[src/rtl/npu_pkg.sv]
// Shared NPU definitions: default element widths for the result path and the
// state encoding used by the result requantizer's frame FSM.
package npu_pkg;

    localparam int NPU_IN_W    = 16;  // accumulator element width
    localparam int NPU_OUT_W   = 8;   // requantized element width
    localparam int NPU_SHIFT_W = 4;   // shift-control width
    localparam int NPU_ELEMS   = 16;  // 4x4 result tile

    typedef enum logic [1:0] {
        IDLE   = 2'd0,
        LOAD   = 2'd1,
        STREAM = 2'd2,
        FIN    = 2'd3
    } rq_state_e;

endpackage

[src/rtl/result_requantizer_if.sv]
// Output stream of the result requantizer: one requantized element per
// out_valid/out_ready handshake, tagged with its row/column position.
//   master: drives out_data/out_row/out_col/out_last/out_valid, reads out_ready
//   slave : consumer side
interface result_requantizer_if
    import npu_pkg::*;
#(
    parameter int OUT_W = NPU_OUT_W
);
    logic [OUT_W-1:0] out_data;
    logic [1:0]       out_row;
    logic [1:0]       out_col;
    logic             out_last;
    logic             out_valid;
    logic             out_ready;

    modport master (
        output out_data, out_row, out_col, out_last, out_valid,
        input  out_ready
    );

    modport slave (
        input  out_data, out_row, out_col, out_last, out_valid,
        output out_ready
    );
endinterface

[src/rtl/result_requantizer_requant_unit.sv]
// requant_unit: combinational shift / optional round / saturate of one
// accumulator element.
//   x : IN_W unsigned accumulator element
//   s : right-shift amount
//   y : OUT_W result, clamped to 2^OUT_W-1
// Build option: define REQUANT_ROUND_EN for round-half-up (adds 2^(s-1)
// before shifting); otherwise the shift truncates.
module requant_unit
    import npu_pkg::*;
#(
    parameter int IN_W    = NPU_IN_W,
    parameter int OUT_W   = NPU_OUT_W,
    parameter int SHIFT_W = NPU_SHIFT_W
) (
    input  logic [IN_W-1:0]    x,
    input  logic [SHIFT_W-1:0] s,
    output logic [OUT_W-1:0]   y
);
    // One spare bit so the rounding add of a full-scale element cannot wrap.
    localparam int MID_W = IN_W + 1;
    localparam logic [MID_W-1:0] SAT = {{(MID_W-OUT_W){1'b0}}, {OUT_W{1'b1}}};

    logic [MID_W-1:0] bias;
    logic [MID_W-1:0] shifted;

`ifdef REQUANT_ROUND_EN
    // (1 << s) >> 1 is 2^(s-1) for s>0 and 0 for s=0.
    assign bias = (MID_W'(1) << s) >> 1;
`else
    assign bias = '0;
`endif

    always_comb begin
        shifted = ({1'b0, x} + bias) >> s;
        y       = (shifted > SAT) ? SAT[OUT_W-1:0] : shifted[OUT_W-1:0];
    end

endmodule

[src/rtl/result_requantizer.sv]
// result_requantizer: captures a 4x4 accumulator tile on the rising edge of
// mm_done and streams it out row-major, one requantized element per handshake.
//   clk, rst        : clock, synchronous active-high reset
//   c_in            : 4x4 unsigned result tile, c_in[row][col]
//   mm_done         : multiplier done level; its rising edge starts a frame
//   shift_amt       : right-shift, sampled with the tile
//   os (master)     : out_data/out_row/out_col/out_last/out_valid/out_ready
//   busy            : frame in progress (LOAD/STREAM/FIN)
//   frame_done      : one-cycle pulse after the last element is accepted
//   overrun         : sticky; a start edge arrived while a frame was active
// Build option: REQUANT_ROUND_EN selects rounding in requant_unit.
module result_requantizer
    import npu_pkg::*;
#(
    parameter int IN_W    = NPU_IN_W,
    parameter int OUT_W   = NPU_OUT_W,
    parameter int SHIFT_W = NPU_SHIFT_W
) (
    input  logic                          clk,
    input  logic                          rst,
    input  logic [3:0][3:0][IN_W-1:0]     c_in,
    input  logic                          mm_done,
    input  logic [SHIFT_W-1:0]            shift_amt,
    result_requantizer_if.master          os,
    output logic                          busy,
    output logic                          frame_done,
    output logic                          overrun
);
    rq_state_e                  state_q, state_d;
    logic                       mm_done_q;
    logic [15:0][IN_W-1:0]      mat_q, mat_d;       // element k = row*4+col
    logic [SHIFT_W-1:0]         shift_q, shift_d;
    logic [3:0]                 idx_q, idx_d;       // index of presented element
    logic [OUT_W-1:0]           data_q, data_d;
    logic [1:0]                 row_q, row_d;
    logic [1:0]                 col_q, col_d;
    logic                       last_q, last_d;
    logic                       valid_q, valid_d;
    logic                       overrun_q, overrun_d;

    logic                       start_edge;
    logic [3:0]                 sel_idx;
    logic [IN_W-1:0]            rq_x;
    logic [OUT_W-1:0]           rq_y;

    assign start_edge = mm_done && !mm_done_q;

    // The single requant unit always works on the element to be registered
    // next: element 0 during LOAD, otherwise the successor of the current one.
    assign sel_idx = (state_q == LOAD) ? 4'd0 : idx_q + 4'd1;
    assign rq_x    = mat_q[sel_idx];

    requant_unit #(
        .IN_W    (IN_W),
        .OUT_W   (OUT_W),
        .SHIFT_W (SHIFT_W)
    ) u_requant (
        .x (rq_x),
        .s (shift_q),
        .y (rq_y)
    );

    always_comb begin
        state_d   = state_q;
        mat_d     = mat_q;
        shift_d   = shift_q;
        idx_d     = idx_q;
        data_d    = data_q;
        row_d     = row_q;
        col_d     = col_q;
        last_d    = last_q;
        valid_d   = valid_q;
        overrun_d = overrun_q | (start_edge && (state_q != IDLE));

        case (state_q)
            IDLE: begin
                if (start_edge) begin
                    mat_d   = c_in;
                    shift_d = shift_amt;
                    state_d = LOAD;
                end
            end
            LOAD: begin
                idx_d   = 4'd0;
                data_d  = rq_y;
                row_d   = 2'd0;
                col_d   = 2'd0;
                last_d  = 1'b0;
                valid_d = 1'b1;
                state_d = STREAM;
            end
            STREAM: begin
                if (valid_q && os.out_ready) begin
                    if (idx_q == 4'd15) begin
                        valid_d = 1'b0;
                        last_d  = 1'b0;
                        state_d = FIN;
                    end else begin
                        idx_d  = sel_idx;
                        data_d = rq_y;
                        row_d  = sel_idx[3:2];
                        col_d  = sel_idx[1:0];
                        last_d = (sel_idx == 4'd15);
                    end
                end
            end
            FIN: begin
                state_d = IDLE;
            end
            default: begin
                state_d = IDLE;
            end
        endcase
    end

    always_ff @(posedge clk) begin
        if (rst) begin
            state_q   <= IDLE;
            mm_done_q <= 1'b0;
            mat_q     <= '0;
            shift_q   <= '0;
            idx_q     <= '0;
            data_q    <= '0;
            row_q     <= '0;
            col_q     <= '0;
            last_q    <= 1'b0;
            valid_q   <= 1'b0;
            overrun_q <= 1'b0;
        end else begin
            state_q   <= state_d;
            mm_done_q <= mm_done;
            mat_q     <= mat_d;
            shift_q   <= shift_d;
            idx_q     <= idx_d;
            data_q    <= data_d;
            row_q     <= row_d;
            col_q     <= col_d;
            last_q    <= last_d;
            valid_q   <= valid_d;
            overrun_q <= overrun_d;
        end
    end

    assign os.out_data  = data_q;
    assign os.out_row   = row_q;
    assign os.out_col   = col_q;
    assign os.out_last  = last_q;
    assign os.out_valid = valid_q;
    assign busy         = (state_q != IDLE);
    assign frame_done   = (state_q == FIN);
    assign overrun      = overrun_q;

endmodule

[src/flat_wrapper.sv]
// flat-port wrapper written by rule: the top's interface ports become plain ports
module result_requantizer_flat import npu_pkg::*;
#(
    parameter int IN_W    = NPU_IN_W,
    parameter int OUT_W   = NPU_OUT_W,
    parameter int SHIFT_W = NPU_SHIFT_W
)
  (clk, rst, c_in, mm_done, shift_amt, busy, frame_done, overrun, os_out_data, os_out_row, os_out_col, os_out_last, os_out_valid, os_out_ready);
  result_requantizer_if #(.OUT_W(OUT_W)) os_i ();
  input  logic clk;
  input  logic rst;
  input  logic [3:0][3:0][IN_W-1:0] c_in;
  input  logic mm_done;
  input  logic [SHIFT_W-1:0] shift_amt;
  output logic busy;
  output logic frame_done;
  output logic overrun;
  output wire logic [$bits(os_i.out_data)-1:0] os_out_data;
  output wire logic [$bits(os_i.out_row)-1:0] os_out_row;
  output wire logic [$bits(os_i.out_col)-1:0] os_out_col;
  output wire logic [$bits(os_i.out_last)-1:0] os_out_last;
  output wire logic [$bits(os_i.out_valid)-1:0] os_out_valid;
  input wire logic [$bits(os_i.out_ready)-1:0] os_out_ready;
  assign os_out_data = os_i.out_data;
  assign os_out_row = os_i.out_row;
  assign os_out_col = os_i.out_col;
  assign os_out_last = os_i.out_last;
  assign os_out_valid = os_i.out_valid;
  assign os_i.out_ready = os_out_ready;
  result_requantizer #(.IN_W(IN_W), .OUT_W(OUT_W), .SHIFT_W(SHIFT_W)) u_core (.clk(clk), .rst(rst), .c_in(c_in), .mm_done(mm_done), .shift_amt(shift_amt), .os(os_i), .busy(busy), .frame_done(frame_done), .overrun(overrun));
endmodule
[config.mk]
export PLATFORM = ihp-sg13g2
export DESIGN_NAME = result_requantizer_flat
export DESIGN_NICKNAME = d
export VERILOG_FILES = /design/src/rtl/npu_pkg.sv /design/src/rtl/result_requantizer_if.sv /design/src/rtl/result_requantizer_requant_unit.sv /design/src/rtl/result_requantizer.sv /design/src/flat_wrapper.sv
export SDC_FILE = /design/constraint.sdc
export NUM_CORES = 1
export LEC_CHECK = 0
export ABC_AREA = 1
export ABC_CLOCK_PERIOD_IN_PS = 2400
export BUFFER_PORTS_ARGS = -buffer_cell sg13g2_buf_2
export CORE_ASPECT_RATIO = 1.1
export CORE_MARGIN = 20
export CORE_UTILIZATION = 57
export CTS_BUF_LIST = sg13g2_buf_16
export DETAILED_ROUTE_END_ITERATION = 8
export GPL_TIMING_DRIVEN = 0
export PLACE_DENSITY_LB_ADDON = 0.15
export SLEW_MARGIN = 20
export SYNTH_ARGS = -nofsm -noshare
export SYNTH_HDL_FRONTEND = slang
export SYNTH_SLANG_ARGS = --single-unit
[constraint.sdc]
create_clock -name clk -period 2.4 [get_ports clk]
set_input_delay 0.48 -clock clk [delete_from_list [all_inputs] [get_ports clk]]
set_output_delay 0.48 -clock clk [all_outputs]
set_load 0.02 [all_outputs]
[ihp-sg13g2_excerpts/config.mk]
# Some lines of ihp-sg13g2/config.mk
# A value set with ?= is a default, which the design's own settings replace.
export DONT_USE_CELLS += \
sg13g2_lgcp_1 \
sg13g2_sighold \
sg13g2_slgcp_1 \
sg13g2_dfrbp_2
export IO_PLACER_V ?= Metal2
export IO_PLACER_H ?= Metal3
export MIN_ROUTING_LAYER    ?= Metal2
export MAX_ROUTING_LAYER    ?= Metal5
[ihp-sg13g2_excerpts/tech.lef]
# Some lines of ihp-sg13g2/lef/sg13g2_tech.lef
LAYER Metal2
  TYPE ROUTING ;
  DIRECTION VERTICAL ;
  PITCH 0.48 ;
  WIDTH 0.20 ;
END Metal2
LAYER Metal3
  TYPE ROUTING ;
  DIRECTION HORIZONTAL ;
  PITCH 0.42 ;
  WIDTH 0.20 ;
END Metal3
LAYER Metal4
  TYPE ROUTING ;
  DIRECTION VERTICAL ;
  PITCH 0.48 ;
  WIDTH 0.20 ;
END Metal4
LAYER Metal5
  TYPE ROUTING ;
  DIRECTION HORIZONTAL ;
  PITCH 0.42 ;
  WIDTH 0.20 ;
END Metal5
# Some lines of ihp-sg13g2/lef/sg13g2_stdcell.lef
SITE CoreSite
  CLASS CORE ;
  SIZE 0.48 BY 3.78 ;
END CoreSite
[ihp-sg13g2_excerpts/setRC.tcl]
# Some lines of ihp-sg13g2/setRC.tcl
# kohm/um and pF/um, for estimates until the routed wires are extracted.
set_layer_rc -layer Metal2 -resistance 2.53519E-03 -capacitance 1.69121E-04
set_layer_rc -layer Metal3 -resistance 1.54329E-03 -capacitance 1.82832E-04
set_layer_rc -layer Metal4 -resistance 6.31424E-04 -capacitance 1.66454E-04
set_layer_rc -layer Metal5 -resistance 6.84051E-04 -capacitance 8.57431E-05
set_wire_rc -signal -resistance 2.07259E-03 -capacitance 1.73072E-04
set_wire_rc -clock -resistance 2.48603E-03 -capacitance 1.44812E-04
[ihp-sg13g2_excerpts/cells.lib]
/* Excerpt of the cell library that the flow read, with its values unchanged. Cells: for some kinds
   of gate, the type with the most total area after synthesis of the first run. Some cells of the
   worst setup path after synthesis of the first run are included. Delay tables are given for some
   arcs of that path. Further tables are examples, with their first few index points only. Other
   cells, attributes and tables are omitted. */
/* ihp-sg13g2/lib/sg13g2_stdcell_typ_1p20V_25C.lib */
library (sg13g2_stdcell_typ_1p20V_25C) {
  delay_model : table_lookup;
  capacitive_load_unit (1,pf);
  leakage_power_unit : "1pW";
  time_unit : "1ns";
  voltage_unit : "1V";
  nom_temperature : 25;
  nom_voltage : 1.2;
  operating_conditions (sg13g2_stdcell_typ_1p20V_25C) {
    process : 1;
    temperature : 25;
    voltage : 1.2;
  }
  lu_table_template (TIMING_DELAY_7x7ds1) {
    variable_1 : input_net_transition;
    variable_2 : total_output_net_capacitance;
  }
  power_lut_template (passive_POWER_7x1ds1) {
    variable_1 : input_transition_time;
  }
  cell (sg13g2_a21oi_1) {
    area : 9.072;
    cell_leakage_power : 114.477;
    pin (Y) {
      direction : "output";
      function : "!((A1*A2)+B1)";
      max_capacitance : 0.3;
    }
    pin (A1) {
      direction : "input";
      capacitance : 0.00301392;
    }
    pin (A2) {
      direction : "input";
      capacitance : 0.00304949;
    }
    pin (B1) {
      direction : "input";
      capacitance : 0.00287829;
    }
  }
  cell (sg13g2_a21oi_2) {
    area : 14.5152;
    pin (Y) {
      direction : "output";
      function : "!((A1*A2)+B1)";
      max_capacitance : 0.6;
      timing () {
        related_pin : "A1";
        timing_sense : negative_unate;
        timing_type : combinational;
        cell_rise (TIMING_DELAY_7x7ds1) {
          index_1 ("0.0186, 0.0966, 0.174, 0.3294, 0.6408, 1.263, 2.5074");
          index_2 ("0.001, 0.0468, 0.078, 0.1296, 0.216, 0.36, 0.6");
          values ( \
            "0.0426892, 0.17852, 0.269002, 0.418546, 0.668609, 1.08553, 1.78121", \
            "0.0672979, 0.210893, 0.301835, 0.45173, 0.702437, 1.11971, 1.81559", \
            "0.0802396, 0.238021, 0.330107, 0.480263, 0.7311, 1.14825, 1.84389", \
            "0.0951889, 0.285704, 0.384, 0.537452, 0.789222, 1.20678, 1.90207", \
            "0.110399, 0.361723, 0.476112, 0.64425, 0.905577, 1.32634, 2.02224", \
            "0.124845, 0.46811, 0.612654, 0.813549, 1.10723, 1.55231, 2.25791", \
            "0.1438, 0.608124, 0.804323, 1.06648, 1.4228, 1.93615, 2.69882" \
          );
        }
      }
    }
    pin (A1) {
      direction : "input";
      capacitance : 0.00581304;
    }
    pin (A2) {
      direction : "input";
      capacitance : 0.00608028;
    }
    pin (B1) {
      direction : "input";
      capacitance : 0.00564011;
    }
  }
  cell (sg13g2_dfrbpq_1) {
    area : 48.9888;
    cell_leakage_power : 510.516;
    pin (Q) {
      direction : "output";
      function : "IQ";
      max_capacitance : 0.3;
    }
    pin (CLK) {
      direction : "input";
      capacitance : 0.00276968;
      internal_power () {
        rise_power (passive_POWER_7x1ds1) {
          index_1 ("0.0186, 0.0966");
          values ( \
            "0.0110468, 0.0106605" \
          );
        }
      }
    }
    pin (D) {
      direction : "input";
      capacitance : 0.00141962;
    }
    pin (RESET_B) {
      direction : "input";
      capacitance : 0.00508666;
    }
    ff (IQ,IQN) {
      clear : "RESET_B'";
      clocked_on : "CLK";
      next_state : "D";
    }
  }
  cell (sg13g2_inv_1) {
    area : 5.4432;
    cell_leakage_power : 63.0032;
    pin (Y) {
      direction : "output";
      function : "!(A)";
      max_capacitance : 0.3;
    }
    pin (A) {
      direction : "input";
      capacitance : 0.00286745;
    }
  }
  cell (sg13g2_nand2_1) {
    area : 7.2576;
    cell_leakage_power : 81.2456;
    pin (Y) {
      direction : "output";
      function : "!(A*B)";
      max_capacitance : 0.3;
    }
    pin (A) {
      direction : "input";
      capacitance : 0.00288593;
    }
    pin (B) {
      direction : "input";
      capacitance : 0.00297812;
    }
  }
  cell (sg13g2_nor2b_1) {
    area : 9.072;
    pin (Y) {
      direction : "output";
      function : "!(A+!B_N)";
      max_capacitance : 0.3;
      timing () {
        related_pin : "B_N";
        timing_sense : positive_unate;
        timing_type : combinational;
        cell_fall (TIMING_DELAY_7x7ds1) {
          index_1 ("0.0186, 0.0966, 0.174, 0.3294, 0.6408, 1.263, 2.5074");
          index_2 ("0.001, 0.0234, 0.039, 0.0648, 0.108, 0.18, 0.3");
          values ( \
            "0.0589287, 0.112919, 0.147915, 0.205441, 0.3015, 0.46138, 0.72774", \
            "0.0923238, 0.147495, 0.182569, 0.240117, 0.336242, 0.49602, 0.762228", \
            "0.113054, 0.169206, 0.204346, 0.261917, 0.358008, 0.517771, 0.78403", \
            "0.141796, 0.200574, 0.23575, 0.293502, 0.38953, 0.549345, 0.81555", \
            "0.180153, 0.243676, 0.279303, 0.336598, 0.432651, 0.592597, 0.858562", \
            "0.227179, 0.300972, 0.337455, 0.394904, 0.490573, 0.650177, 0.915576", \
            "0.280666, 0.371576, 0.412031, 0.471462, 0.567971, 0.728887, 0.994759" \
          );
        }
      }
    }
    pin (A) {
      direction : "input";
      capacitance : 0.00292348;
    }
    pin (B_N) {
      direction : "input";
      capacitance : 0.00226593;
    }
  }
  cell (sg13g2_o21ai_1) {
    area : 9.072;
    cell_leakage_power : 126.64;
    pin (Y) {
      direction : "output";
      function : "!((A1+A2)*B1)";
      max_capacitance : 0.3;
    }
    pin (A1) {
      direction : "input";
      capacitance : 0.00337155;
    }
    pin (A2) {
      direction : "input";
      capacitance : 0.0033406;
    }
    pin (B1) {
      direction : "input";
      capacitance : 0.00320963;
    }
  }
}
Cells and area after synthesis of the first run, for the excerpt's cell types
{"cell_type": "dfrbpq_1", "count": 278, "total_area_um2": 13618.9}
{"cell_type": "a21oi_1", "count": 355, "total_area_um2": 3220.6}
{"cell_type": "o21ai_1", "count": 306, "total_area_um2": 2776.0}
{"cell_type": "nand2_1", "count": 263, "total_area_um2": 1908.7}
{"cell_type": "inv_1", "count": 274, "total_area_um2": 1491.4}
{"cell_type": "a21oi_2", "count": 5, "total_area_um2": 72.6}
{"cell_type": "nor2b_1", "count": 6, "total_area_um2": 54.4}
{"cell_type": "other types (20)", "count": 434, "total_area_um2": 3982.5}
{"cell_type": "all cells", "count": 1921, "total_area_um2": 27125.2}

Slew, load and delay along the worst setup path after synthesis of the first run
Ideal clock, no wire load.
{"block": "synth_path_start", "kind": "reg2reg", "launch_clk_at_ns": 0.0000}
{"cell_type": "dfrbpq_1", "arc": "CLK -> Q", "edges": "rise -> rise", "in_slew_ns": 0.0000, "fanout": 2, "output_load_pF": 0.0287, "cell_delay_ns": 0.2272}
{"cell_type": "buf_8", "arc": "A -> X", "edges": "rise -> rise", "in_slew_ns": 0.1244, "fanout": 9, "output_load_pF": 0.0347, "cell_delay_ns": 0.1160}
{"cell_type": "nand2_2", "arc": "A -> Y", "edges": "rise -> fall", "in_slew_ns": 0.0352, "fanout": 2, "output_load_pF": 0.0083, "cell_delay_ns": 0.0491}
{"cell_type": "nand2_2", "arc": "A -> Y", "edges": "fall -> rise", "in_slew_ns": 0.0503, "fanout": 2, "output_load_pF": 0.0086, "cell_delay_ns": 0.0406}
{"cell_type": "nand2_2", "arc": "A -> Y", "edges": "rise -> fall", "in_slew_ns": 0.0335, "fanout": 6, "output_load_pF": 0.0197, "cell_delay_ns": 0.0746}
{"cell_type": "nor2_2", "arc": "B -> Y", "edges": "fall -> rise", "in_slew_ns": 0.0744, "fanout": 6, "output_load_pF": 0.0349, "cell_delay_ns": 0.1578}
{"cell_type": "buf_8", "arc": "A -> X", "edges": "rise -> rise", "in_slew_ns": 0.1625, "fanout": 10, "output_load_pF": 0.0437, "cell_delay_ns": 0.1320}
{"cell_type": "nand2_2", "arc": "A -> Y", "edges": "rise -> fall", "in_slew_ns": 0.0411, "fanout": 1, "output_load_pF": 0.0022, "cell_delay_ns": 0.0367}
{"cell_type": "nor2b_1", "arc": "B_N -> Y", "edges": "fall -> fall", "in_slew_ns": 0.0242, "fanout": 1, "output_load_pF": 0.0031, "cell_delay_ns": 0.0663}
{"cell_type": "nor2_1", "arc": "A -> Y", "edges": "fall -> rise", "in_slew_ns": 0.0242, "fanout": 1, "output_load_pF": 0.0030, "cell_delay_ns": 0.0554}
{"cell_type": "nor2b_1", "arc": "A -> Y", "edges": "rise -> fall", "in_slew_ns": 0.0466, "fanout": 1, "output_load_pF": 0.0028, "cell_delay_ns": 0.0345}
{"cell_type": "nand2_1", "arc": "A -> Y", "edges": "fall -> rise", "in_slew_ns": 0.0240, "fanout": 2, "output_load_pF": 0.0058, "cell_delay_ns": 0.0384}
{"cell_type": "nand2_1", "arc": "A -> Y", "edges": "rise -> fall", "in_slew_ns": 0.0432, "fanout": 1, "output_load_pF": 0.0032, "cell_delay_ns": 0.0469}
{"cell_type": "o21ai_1", "arc": "A2 -> Y", "edges": "fall -> rise", "in_slew_ns": 0.0352, "fanout": 2, "output_load_pF": 0.0114, "cell_delay_ns": 0.1384}
{"cell_type": "nand2_2", "arc": "A -> Y", "edges": "rise -> fall", "in_slew_ns": 0.1506, "fanout": 2, "output_load_pF": 0.0087, "cell_delay_ns": 0.0801}
{"cell_type": "a21oi_2", "arc": "A1 -> Y", "edges": "fall -> rise", "in_slew_ns": 0.0600, "fanout": 1, "output_load_pF": 0.0058, "cell_delay_ns": 0.0705}
{"cell_type": "nor2b_2", "arc": "A -> Y", "edges": "rise -> fall", "in_slew_ns": 0.0637, "fanout": 2, "output_load_pF": 0.0083, "cell_delay_ns": 0.0426}
{"cell_type": "nor2_2", "arc": "B -> Y", "edges": "fall -> rise", "in_slew_ns": 0.0314, "fanout": 5, "output_load_pF": 0.0184, "cell_delay_ns": 0.0892}
{"cell_type": "nand2_2", "arc": "B -> Y", "edges": "rise -> fall", "in_slew_ns": 0.0942, "fanout": 1, "output_load_pF": 0.0055, "cell_delay_ns": 0.0677}
{"cell_type": "nand2_2", "arc": "A -> Y", "edges": "fall -> rise", "in_slew_ns": 0.0424, "fanout": 4, "output_load_pF": 0.0243, "cell_delay_ns": 0.0635}
{"cell_type": "a21oi_2", "arc": "A2 -> Y", "edges": "rise -> fall", "in_slew_ns": 0.0686, "fanout": 1, "output_load_pF": 0.0014, "cell_delay_ns": 0.0596}
{"block": "synth_path_end", "arrival_ns": 1.6871, "required_ns": 2.2762, "slack_ns": 0.5891}

==> metrics, run 1 <==
Clock Sinks 278; final setup fails 8; final core utilization 79.1%; Critical Path RT 2.54 ns; clock share of power 33.0%; Setup Slack @ Placement -1.13 ns; Crit Path Category register to register; Internal 10.5 mW; Metal4 wire len 10600 microns; outcome finished with violations; fmax 397 MHz; Metal2 Wirelength 38300 microns; H-Tree Depth 3; CP endpoint kind register; tap cell count 0; FF+latch count, synth 278; count leader, synth a21oi_1; Sw Ratio 21.6%; Net Switching 2.91 mW; # DRC 0; GRT Overall Usage 16.7%; syn_area_per_cell 14.1 sq um; Leakage 884 nW; post-route minimum period 2.52 ns; initial antenna violation count 0; Max clock buf depth 3; pins over their fanout limit 2; Worst Slack Setup Final -0.117 ns; Clock Skews 0.00640 ns; VDD IR max 0.0116 V; placed inst area 32700 sq um; crit path launch type register; core area 46200 sq um; CTS tree done; worst-skew pair later-pin latency 0.26 ns; Rows 59; Die Ht 269 microns; cell taking the most area after synthesis dfrbpq_1; number of global-route vias before repair 15886; Congestion Overflow GR 0; RSZ-0062 raised after global routing true; input/output buffers 279; HPWL after detailed placement 70700 microns; Power Density 368 nW/um^2; root buffer cell buf_16; TritonCTS buffer count 44; final slew viol count 0; die area 66700 sq um; fill cell count 1945; sequential area share after synthesis 50.2%; CTS clk-pin slew, worst paths 0.03 ns; routed len/inst 32.5 microns; reported max-cap violation count 0; first-pass GRT wire length 123000 microns; Starting Density 58.7%; I/O pins 281; Layout Cells excl Fill 2733; area added between synthesis and finish 34.8%; Synth Flop Type dfrbpq_1; Metal3 routed WL 39100 microns; routed vias/inst 6.16; critical path arrival 2.65 ns; yosys warns 1; Post-synth top cells 355 x a21oi_1, 306 x o21ai_1, 278 x dfrbpq_1, 274 x inv_1, 263 x nand2_1; Post-CTS Hold Fix Bufs 0; Hold Vio Cnt, Final 0; DR pass1 iterations 5; power share of the combinational group 15.2%; DRT iter0 DRCs 1834; Die W 248 microns; share of layout cells above drive strength 1 18.2%; Synth Cell Area 27100 sq um; GPL Wtd Cong 0.586; Seq pwr share 51.8%; Placed Instances 2621; ranking of synthesized cells by area dfrbpq_1 50%, a21oi_1 12%, o21ai_1 10%; WHS 0.286 ns; Unique masters post-synth 27; Worst Hold Class register to register; post-synth top area share 50.2%; largest net degree at the start of global routing 11; Worst Path Max Fanout 8; Total Wirelength 88800 microns; Post-Syn Instances 1921; design area 36600 sq um; Total Nets Final 2993; worst relative slew slack 83.6%; number of diodes 0; Worst Max-Slew Pin Slew 0.411 ns; failing checks fanout limit, setup timing; Final ANT Viol Nets 0; Final Cycle Share 105%; via count 16824
[worst max-delay path, stage by stage (launching register included)]
cell	delay (ns)
dfrbpq_2	0.19
buf_8	0.08
nand3_1	0.12
buf_1	0.12
nand2_2	0.07
nor2_2	0.07
buf_8	0.08
buf_16	0.08
buf_16	0.07
buf_16	0.08
buf_16	0.07
buf_16	0.07
buf_2	0.11
nand2_1	0.06
nand3_1	0.17
nand3_1	0.09
nand3_1	0.13
nand3_1	0.11
nand3_1	0.14
buf_1	0.11
a21oi_2	0.08
nor2_2	0.05
nand3_1	0.06
nand2_2	0.08
a21oi_2	0.08
[flip-flops by register name, indices dropped and copies added, names as in the netlist]
signal and count:
u_core.os.out_valid 1, u_core.mm_done_q 1, u_core.os.out_last 1, u_core.os.out_row 2, u_core.idx_q 1, u_core.state_q 2
u_core.shift_q 4, u_core.os.out_data 8, u_core.overrun 1, u_core.mat_q 256, u_core.os.out_col 1
[per-stage QoR]
| stage | total power [mW] | setup TNS (ns) |
|---|---|---|
| after floorplan | 8.00 | 0 |
| after global placement | 8.60 | -0.0132 |
| after detailed placement | 8.77 | -8.47 |
| after CTS | 13.2 | 0 |
| after global routing | 13.8 | -1.12 |
| final | 13.5 | -0.458 |
[routing by layer]
| layer | vias up | part of all wire (%) | GRT usage, % |
|---|---|---|---|
| Metal4 | 63 | 12 | 2.95 |
| Metal1 | 7916 | - | - |
| Metal2 | 7602 | 43 | 38.5 |
| Metal3 | 1243 | 44 | 26.8 |
| Metal5 | - | 0.84 | 0.192 |
[cells by family after synthesis]
kind of cell,Yosys count,synth area share [%]
AOI/OAI and AO/OA,672,22.6
and+or+nand+nor,540,16.2
buffers and inverters,428,10.8
DFF,278,50.2
xor gates and xnor gates,2,0.107
other,1,0.0268
[power by group through the flow]
stage	sequential, mW	combinational, mW	clock [mW]
floorplan	6.97	1.02	0
global placement	6.99	1.61	0
detailed placement	7.01	1.76	0
CTS	6.96	1.84	4.41
global route	6.99	2.19	4.57
finish	6.97	2.05	4.45
[path summary, 6_finish.rpt]
| kind | start | to | slack, ns | cells past startpoint |
|---|---|---|---|---|
| setup / recovery | u_core.idx_q[1]$_SDFFE_PP0P_ | u_core.os.out_data[4]$_SDFFE_PP0P_ | -0.12 | 24 |
| setup reg to reg | u_core.idx_q[1]$_SDFFE_PP0P_ | u_core.os.out_data[4]$_SDFFE_PP0P_ | -0.12 | 24 |
| hold reg to reg | u_core.mat_q[85]$_SDFFE_PP0P_ | u_core.mat_q[85]$_SDFFE_PP0P_ | 0.29 | 2 |
| hold / removal | u_core.mat_q[85]$_SDFFE_PP0P_ | u_core.mat_q[85]$_SDFFE_PP0P_ | 0.29 | 2 |
[cells in the final DEF, fill, tap and decap left out, drive strengths merged]
master / count
nor3: 3
and2: 1
xnor2: 1
a22oi: 2
a21o: 4
dfrbpq: 278
nand2: 279
nand2b: 5
nor2: 51
xor2: 1
and3: 1
nor2b: 7
a21oi: 360
inv: 275
o21ai: 306
nand4: 4
tiehi: 278
nand3b: 2
nand3: 187
buf: 688
[timing repair]
action,4_1_cts,5_1_grt
endpoints found under the setup margin,8,8
setup buffers,24,42
pin swaps,36,53
gates resized for setup,116,74
[area by class of cell]
cell class | count | area [sq um] | area share (%)
flip-flops and latches | 278 | 13600 | 37.3
tie cells | 278 | 2020 | 5.52
repair buffers | 487 | 4880 | 13.3
plain buffers | 152 | 1630 | 4.45
multi-input cells | 1214 | 10700 | 29.2
clock inverters | 1 | 7.26 | 0.0198
clock buffers | 49 | 2220 | 6.08
inverters | 274 | 1500 | 4.11
(Power assumes the default switching activity.)
==> inputs of run 2 (changes only) <==
Settings changed: PLACE_DENSITY set to 0.83, PLACE_DENSITY_LB_ADDON 0.15 to not set.
==> metrics, run 2 (synthesized netlist as in run 1, its figures left out) <==
power share of the combinational group 15.0% (-0.2 points); Power Density 371 nW/um^2 (+0.73%); largest net degree at the start of global routing 11 (unchanged); # DRC 0 (unchanged); Die Ht 269 microns (unchanged); H-Tree Depth 3 (unchanged); first-pass GRT wire length 123000 microns (unchanged); Critical Path RT 2.53 ns (about the same); worst relative slew slack 82.8% (-0.86 points); WHS 0.287 ns (+0.00157 ns); number of global-route vias before repair 15783 (-0.65%); Setup Slack @ Placement -1.01 ns (+0.118 ns); clock share of power 33.1% (about the same); FF-to-FF setup slack -0.08 ns (+0.04 ns); Hold Vio Cnt, Final 0 (unchanged); Post-CTS Hold Fix Bufs 0 (unchanged); design area 36300 sq um (-0.85%); Max clock buf depth 3 (unchanged); final core utilization 78.4% (-0.67 points); Sw Ratio 21.7% (+0.093 points); number of diodes 0 (unchanged); commonest non-fill, non-tap cell in the layout a21oi_1; Clock Sinks 278 (unchanged); crit path launch type register; Rows 59 (unchanged); HPWL after detailed placement 70800 microns (+0.13%); placed inst area 32700 sq um (about the same); final setup fails 8 (unchanged); tap cell count 0 (unchanged); commonest non-fill, non-tap cells in the layout 350 x a21oi_1, 317 x buf_2, 306 x o21ai_1, 278 x tiehi, 275 x dfrbpq_1; root buffer cell buf_16; VDD IR max 0.0128 V (+9.8%); Starting Density 58.7% (unchanged); critical path arrival 2.61 ns (-0.04 ns); DRT iter0 DRCs 1758 (-4.1%); reported max-cap violation count 0 (unchanged); Reg area 13600 sq um (about the same); area added between synthesis and finish 33.6%; Final ANT Viol Nets 0 (unchanged); Seq pwr share 51.9% (about the same); Biggest register u_core.mat_q; worst-skew pair later-pin latency 0.26 ns (about the same); max reg flops 256 (unchanged); Worst Max-Slew Pin Slew 0.432 ns (+0.0215 ns); die area 66700 sq um (unchanged); I/O pins 281 (unchanged); TritonCTS buffer count 44 (unchanged); CTS clk-pin slew, worst paths 0.03 ns (about the same); Leakage 902 nW (+2.0%); outcome finished with violations; Net Switching 2.92 mW (+0.30%); Final Cycle Share 103% (-1.5 points); via count 16966 (+0.84%); CP endpoint kind register; fill cell count 1901 (-2.3%); routed len/inst 32.7 microns (+0.70%); area of the multi-input gates 10600 sq um (-0.32%); Worst Slack Setup Final -0.0806 ns (+0.0362 ns); core area 46200 sq um (unchanged); Internal 10.5 mW (-0.25%); post-route minimum period 2.48 ns (-0.0362 ns); DR pass1 iterations 5 (unchanged); CTS tree done; Total Nets Final 2977 (-0.53%); fmax 403 MHz (+1.5%); Total Wirelength 88900 microns (+0.11%); initial antenna violation count 0 (unchanged); final slew viol count 0 (unchanged); input/output buffers 279 (unchanged); Die W 248 microns (unchanged); GPL Wtd Cong 0.591 (+0.72%); Worst Hold Class register to register; Congestion Overflow GR 0 (unchanged); Layout Cells excl Fill 2717 (-0.59%); failing checks setup timing; Clock Skews 0.00491 ns (-0.00149 ns); routed vias/inst 6.24 (+1.4%); Worst Path Max Fanout 8 (unchanged); RSZ-0062 raised after global routing true; pins over their fanout limit 0 (-2); Placed Instances 2620 (-0.038%); share of layout cells above drive strength 1 17.7% (-0.48 points); GRT Overall Usage 16.7% (-0.052 points); Crit Path Category register to register
[run 2: cell types whose count changed in the layout (fill, tap and decap cells not counted), sizes merged]
| cell | previous run | this run |
|---|---|---|
| buf | 688 | 672 |
[run 2: worst max-delay path, stage by stage (launching register included)]
cell and delay, ns:
dfrbpq_2 0.20, buf_2 0.10, nand3_1 0.12, buf_2 0.12
buf_1 0.07, buf_1 0.06, nand2b_1 0.09, nand2_2 0.12
nor2_2 0.10, buf_2 0.13, buf_4 0.15, nand3_1 0.20
nand3_1 0.12, nand3_1 0.15, nand3_1 0.08, nand3_1 0.15
a21oi_1 0.12, nor2_1 0.07, nand3_1 0.06, nand2_2 0.07
a21oi_1 0.07
[run 2: path summary, 6_finish.rpt]
kind	startpoint	endpoint	depth (start not counted)
max	u_core.os.out_col[0]$_SDFFE_PP0P_	u_core.os.out_data[4]$_SDFFE_PP0P_	20
min	u_core.mat_q[194]$_SDFFE_PP0P_	u_core.mat_q[194]$_SDFFE_PP0P_	2
max reg2reg	u_core.os.out_col[0]$_SDFFE_PP0P_	u_core.os.out_data[4]$_SDFFE_PP0P_	20
min reg2reg	u_core.mat_q[194]$_SDFFE_PP0P_	u_core.mat_q[194]$_SDFFE_PP0P_	2
[run 2: power groups by stage]
stage	clock [mW]	combinational, mW	sequential (mW)
floorplan	0	1.02	6.97
global placement	0	1.60	7.00
detailed placement	0	1.75	7.01
CTS	4.41	1.83	6.97
global route	4.55	2.16	6.99
finish	4.45	2.01	6.97
[run 2: through the flow]
stage          power, mW  setup TNS (ns)
6_report            13.4          -0.287
3_5_place_dp        8.76           -7.73
2_1_floorplan       8.00               0
4_1_cts             13.2               0
5_1_grt             13.7           -1.17
3_3_place_gp        8.60               0
[run 2: area by class of cell]
| cell class | instances | area share [%] |
|---|---|---|
| tie | 278 | 5.57 |
| buffer | 153 | 4.35 |
| sequential | 278 | 37.6 |
| clock buffer | 49 | 6.13 |
| inverter | 274 | 4.14 |
| timing repair buffer | 470 | 12.8 |
| clock inverter | 1 | 0.0200 |
| multi-input combinational | 1214 | 29.4 |
[run 2: metal layers]
metal   vias to the layer above  routed length, microns  part of all wire (%)  GRT usage (%)
Metal5                        -                     489                  0.55          0.150
Metal4                       59                   11000                    12           2.71
Metal3                     1355                   39200                    44           26.7
Metal2                     7681                   38200                    43           38.7
Metal1                     7871                       -                     -              -
[run 2: timing repair]
item / CTS / global route
setup endpoints to repair: 8 / 8
setup buffers: 13 / 34
gates resized for setup: 93 / 70
pin swaps: 21 / 46
==> inputs of run 3 (changes only) <==
Settings changed: ABC_CLOCK_PERIOD_IN_PS 2400 to 2050, CORE_UTILIZATION 57 to 51, PLACE_DENSITY 0.83 to 0.78.
Clock period 2.4 ns to 2.05 ns, I/O delays scaled along.
==> metrics, run 3 (synthesized netlist as in run 1, its figures left out) <==
outcome finished with violations; failing checks setup timing; pins over their fanout limit 0 (unchanged); H-Tree Depth 3 (unchanged); Placed Instances 2621 (+0.038%); post-route minimum period 2.46 ns (-0.0203 ns); root buffer cell buf_16; Internal 12.3 mW (+17%); final core utilization 70.5% (-7.9 points); Total Wirelength 91500 microns (+3.0%); CP delay by family, top simple AND/OR/NAND/NOR gates; routed vias/inst 6.10 (-2.3%); min-delay src u_core.overrun$_SDFF_PP0_; Crit Path Category register to register; Crit path top cell by count nand3_1; Hold Vio Cnt, Final 0 (unchanged); Clock Skews 0.00893 ns (+0.00402 ns); input/output buffers 279 (unchanged); worst-skew pair later-pin latency 0.27 ns (about the same); # DRC 0 (unchanged); DRT iter0 DRCs 1679 (-4.5%); core area 52200 sq um (+13%); Power Density 429 nW/um^2 (+16%); Setup Slack @ Placement -1.46 ns (-0.450 ns); CTS tree done; routed len/inst 33.2 microns (+1.4%); final slew viol count 0 (unchanged); CP peak stage delay 0.20 ns (about the same); Congestion Overflow GR 0 (unchanged); worst relative slew slack 86.2% (+3.4 points); commonest non-fill, non-tap cells in the layout 341 x a21oi_1, 311 x buf_2, 306 x o21ai_1, 278 x tiehi, 275 x buf_1; Final ANT Viol Nets 0 (unchanged); CTS clk-pin slew, worst paths 0.03 ns (about the same); Worst Hold Class register to register; Die Ht 282 microns (+4.9%); Die W 260 microns (+4.8%); Worst Max-Slew Pin Slew 0.347 ns (-0.0855 ns); final setup fails 10 (+2); RSZ-0062 raised after global routing true; clock share of power 33.1% (about the same); worst r2r src u_core.os.out_col[0]$_SDFFE_PP0P_; crit path cell chain buf_8, nand3_1, buf_1, nand2_2, nor2_2, buf_8, buf_16, buf_16, buf_16, buf_16, o21ai_1, nand3_1, nand3_1, nand3_1, nand3_1, nand3_1, nand2_2, nand2_2, nor2_2, nand3_1, nand2_2, a21oi_2; Rows 63 (+6.8%); CP startpoint u_core.os.out_col[0]$_SDFFE_PP0P_; GRT Overall Usage 15.9% (-0.84 points); DR pass1 iterations 5 (unchanged); Sw Ratio 21.8% (+0.13 points); Leakage 1230 nW (+36%); Worst Slack Setup Final -0.410 ns (-0.330 ns); initial antenna violation count 0 (unchanged); reported max-cap violation count 0 (unchanged); Critical Path RT 2.19 ns (-0.34 ns); VDD IR max 0.0104 V (-19%); critical path arrival 2.60 ns (about the same); first-pass GRT wire length 129000 microns (+4.4%); power share of the combinational group 15.2% (+0.2 points); Max clock buf depth 3 (unchanged); Final Cycle Share 120% (+17 points); GPL Wtd Cong 0.580 (-1.7%); area added between synthesis and finish 35.8%; Biggest register u_core.mat_q; fmax 406 MHz (+0.82%); number of global-route vias before repair 15961 (+1.1%); I/O pins 281 (unchanged); number of diodes 0 (unchanged); max reg flops 256 (unchanged); commonest non-fill, non-tap cell in the layout a21oi_1; die area 73300 sq um (+9.9%); CP endpoint kind register; Worst Path Max Fanout 6 (-2); share of layout cells above drive strength 1 18.4% (+0.64 points); Starting Density 51.9% (-6.7 points); TritonCTS buffer count 44 (unchanged); tap cell count 0 (unchanged); WP buf/inv 7 (+1); HPWL after detailed placement 72000 microns (+1.7%); largest net degree at the start of global routing 11 (unchanged); Seq pwr share 51.7% (-0.2 points); via count 16823 (-0.84%); setup TNS -3.30 ns (-3.01 ns); Clock Sinks 278 (unchanged); crit path launch type register; Post-CTS Hold Fix Bufs 0 (unchanged); Net Switching 3.45 mW (+18%); Total Nets Final 3018 (+1.4%); Layout Cells excl Fill 2758 (+1.5%); total power 15.8 mW (+17%); slowest cell on the critical path dfrbpq_2
run 3: cell count changes in the layout (fill, tap and decap cells not counted), sizes merged:
cell | previous run | this run
buf | 672 | 713
run 3: timing repair:
action                     in CTS  in global routing
pin swaps                      56                 45
setup buffers                  71                 20
resized for setup             175                 36
setup endpoints to repair      14                 58
run 3: power by group through the flow:
stage | Sequential, mW | Clock [mW] | Combinational (mW)
6_report | 8.16 | 5.23 | 2.40
5_1_grt | 8.18 | 5.39 | 2.59
4_1_cts | 8.15 | 5.19 | 2.25
3_5_place_dp | 8.20 | 0 | 2.07
3_3_place_gp | 8.19 | 0 | 1.90
2_1_floorplan | 8.16 | 0 | 1.20
run 3: cell type report:
cell class | count | area [sq um]
buffer | 153 | 1670
clock buffer | 49 | 2220
clock inverter | 1 | 7.26
fill | 2480 | 15400
inverter | 274 | 1500
multi-input combinational | 1214 | 10700
sequential | 278 | 13600
tie | 278 | 2020
timing repair buffer | 511 | 5080
run 3: worst register-to-register path: cells and delay by family (launching register included):
| kind | cells | stage delay [ns] |
|---|---|---|
| AND/OR/NAND/NOR | 13 | 1.30 |
| buffers and inverters | 7 | 0.59 |
| AO/OA/AOI/OAI | 2 | 0.23 |
| flip-flops | 1 | 0.20 |
run 3: per-layer routing:
| layer | track usage (%) | vias up | wire length (microns) | share of wire [%] |
|---|---|---|---|---|
| Metal5 | 0.0420 | - | 531 | 0.58 |
| Metal4 | 2.84 | 56 | 11600 | 13 |
| Metal3 | 24.7 | 1233 | 39400 | 43 |
| Metal2 | 37.5 | 7570 | 40000 | 44 |
| Metal1 | - | 7964 | - | - |
run 3: through the flow:
step	hold slack (ns)	area [sq um]
after floorplan	0.266	29100
after global placement	0.271	31700
after detailed placement	0.278	32700
after CTS	0.277	36600
after global routing	0.273	36800
final	0.284	36800
run 3: worst paths after layout:
check | endpoint | slack (ns) | cells past startpoint
max | u_core.os.out_data[4]$_SDFFE_PP0P_ | -0.41 | 22
min | u_core.overrun$_SDFF_PP0_ | 0.28 | 2
max reg2reg | u_core.os.out_data[4]$_SDFFE_PP0P_ | -0.41 | 22
min reg2reg | u_core.overrun$_SDFF_PP0_ | 0.28 | 2
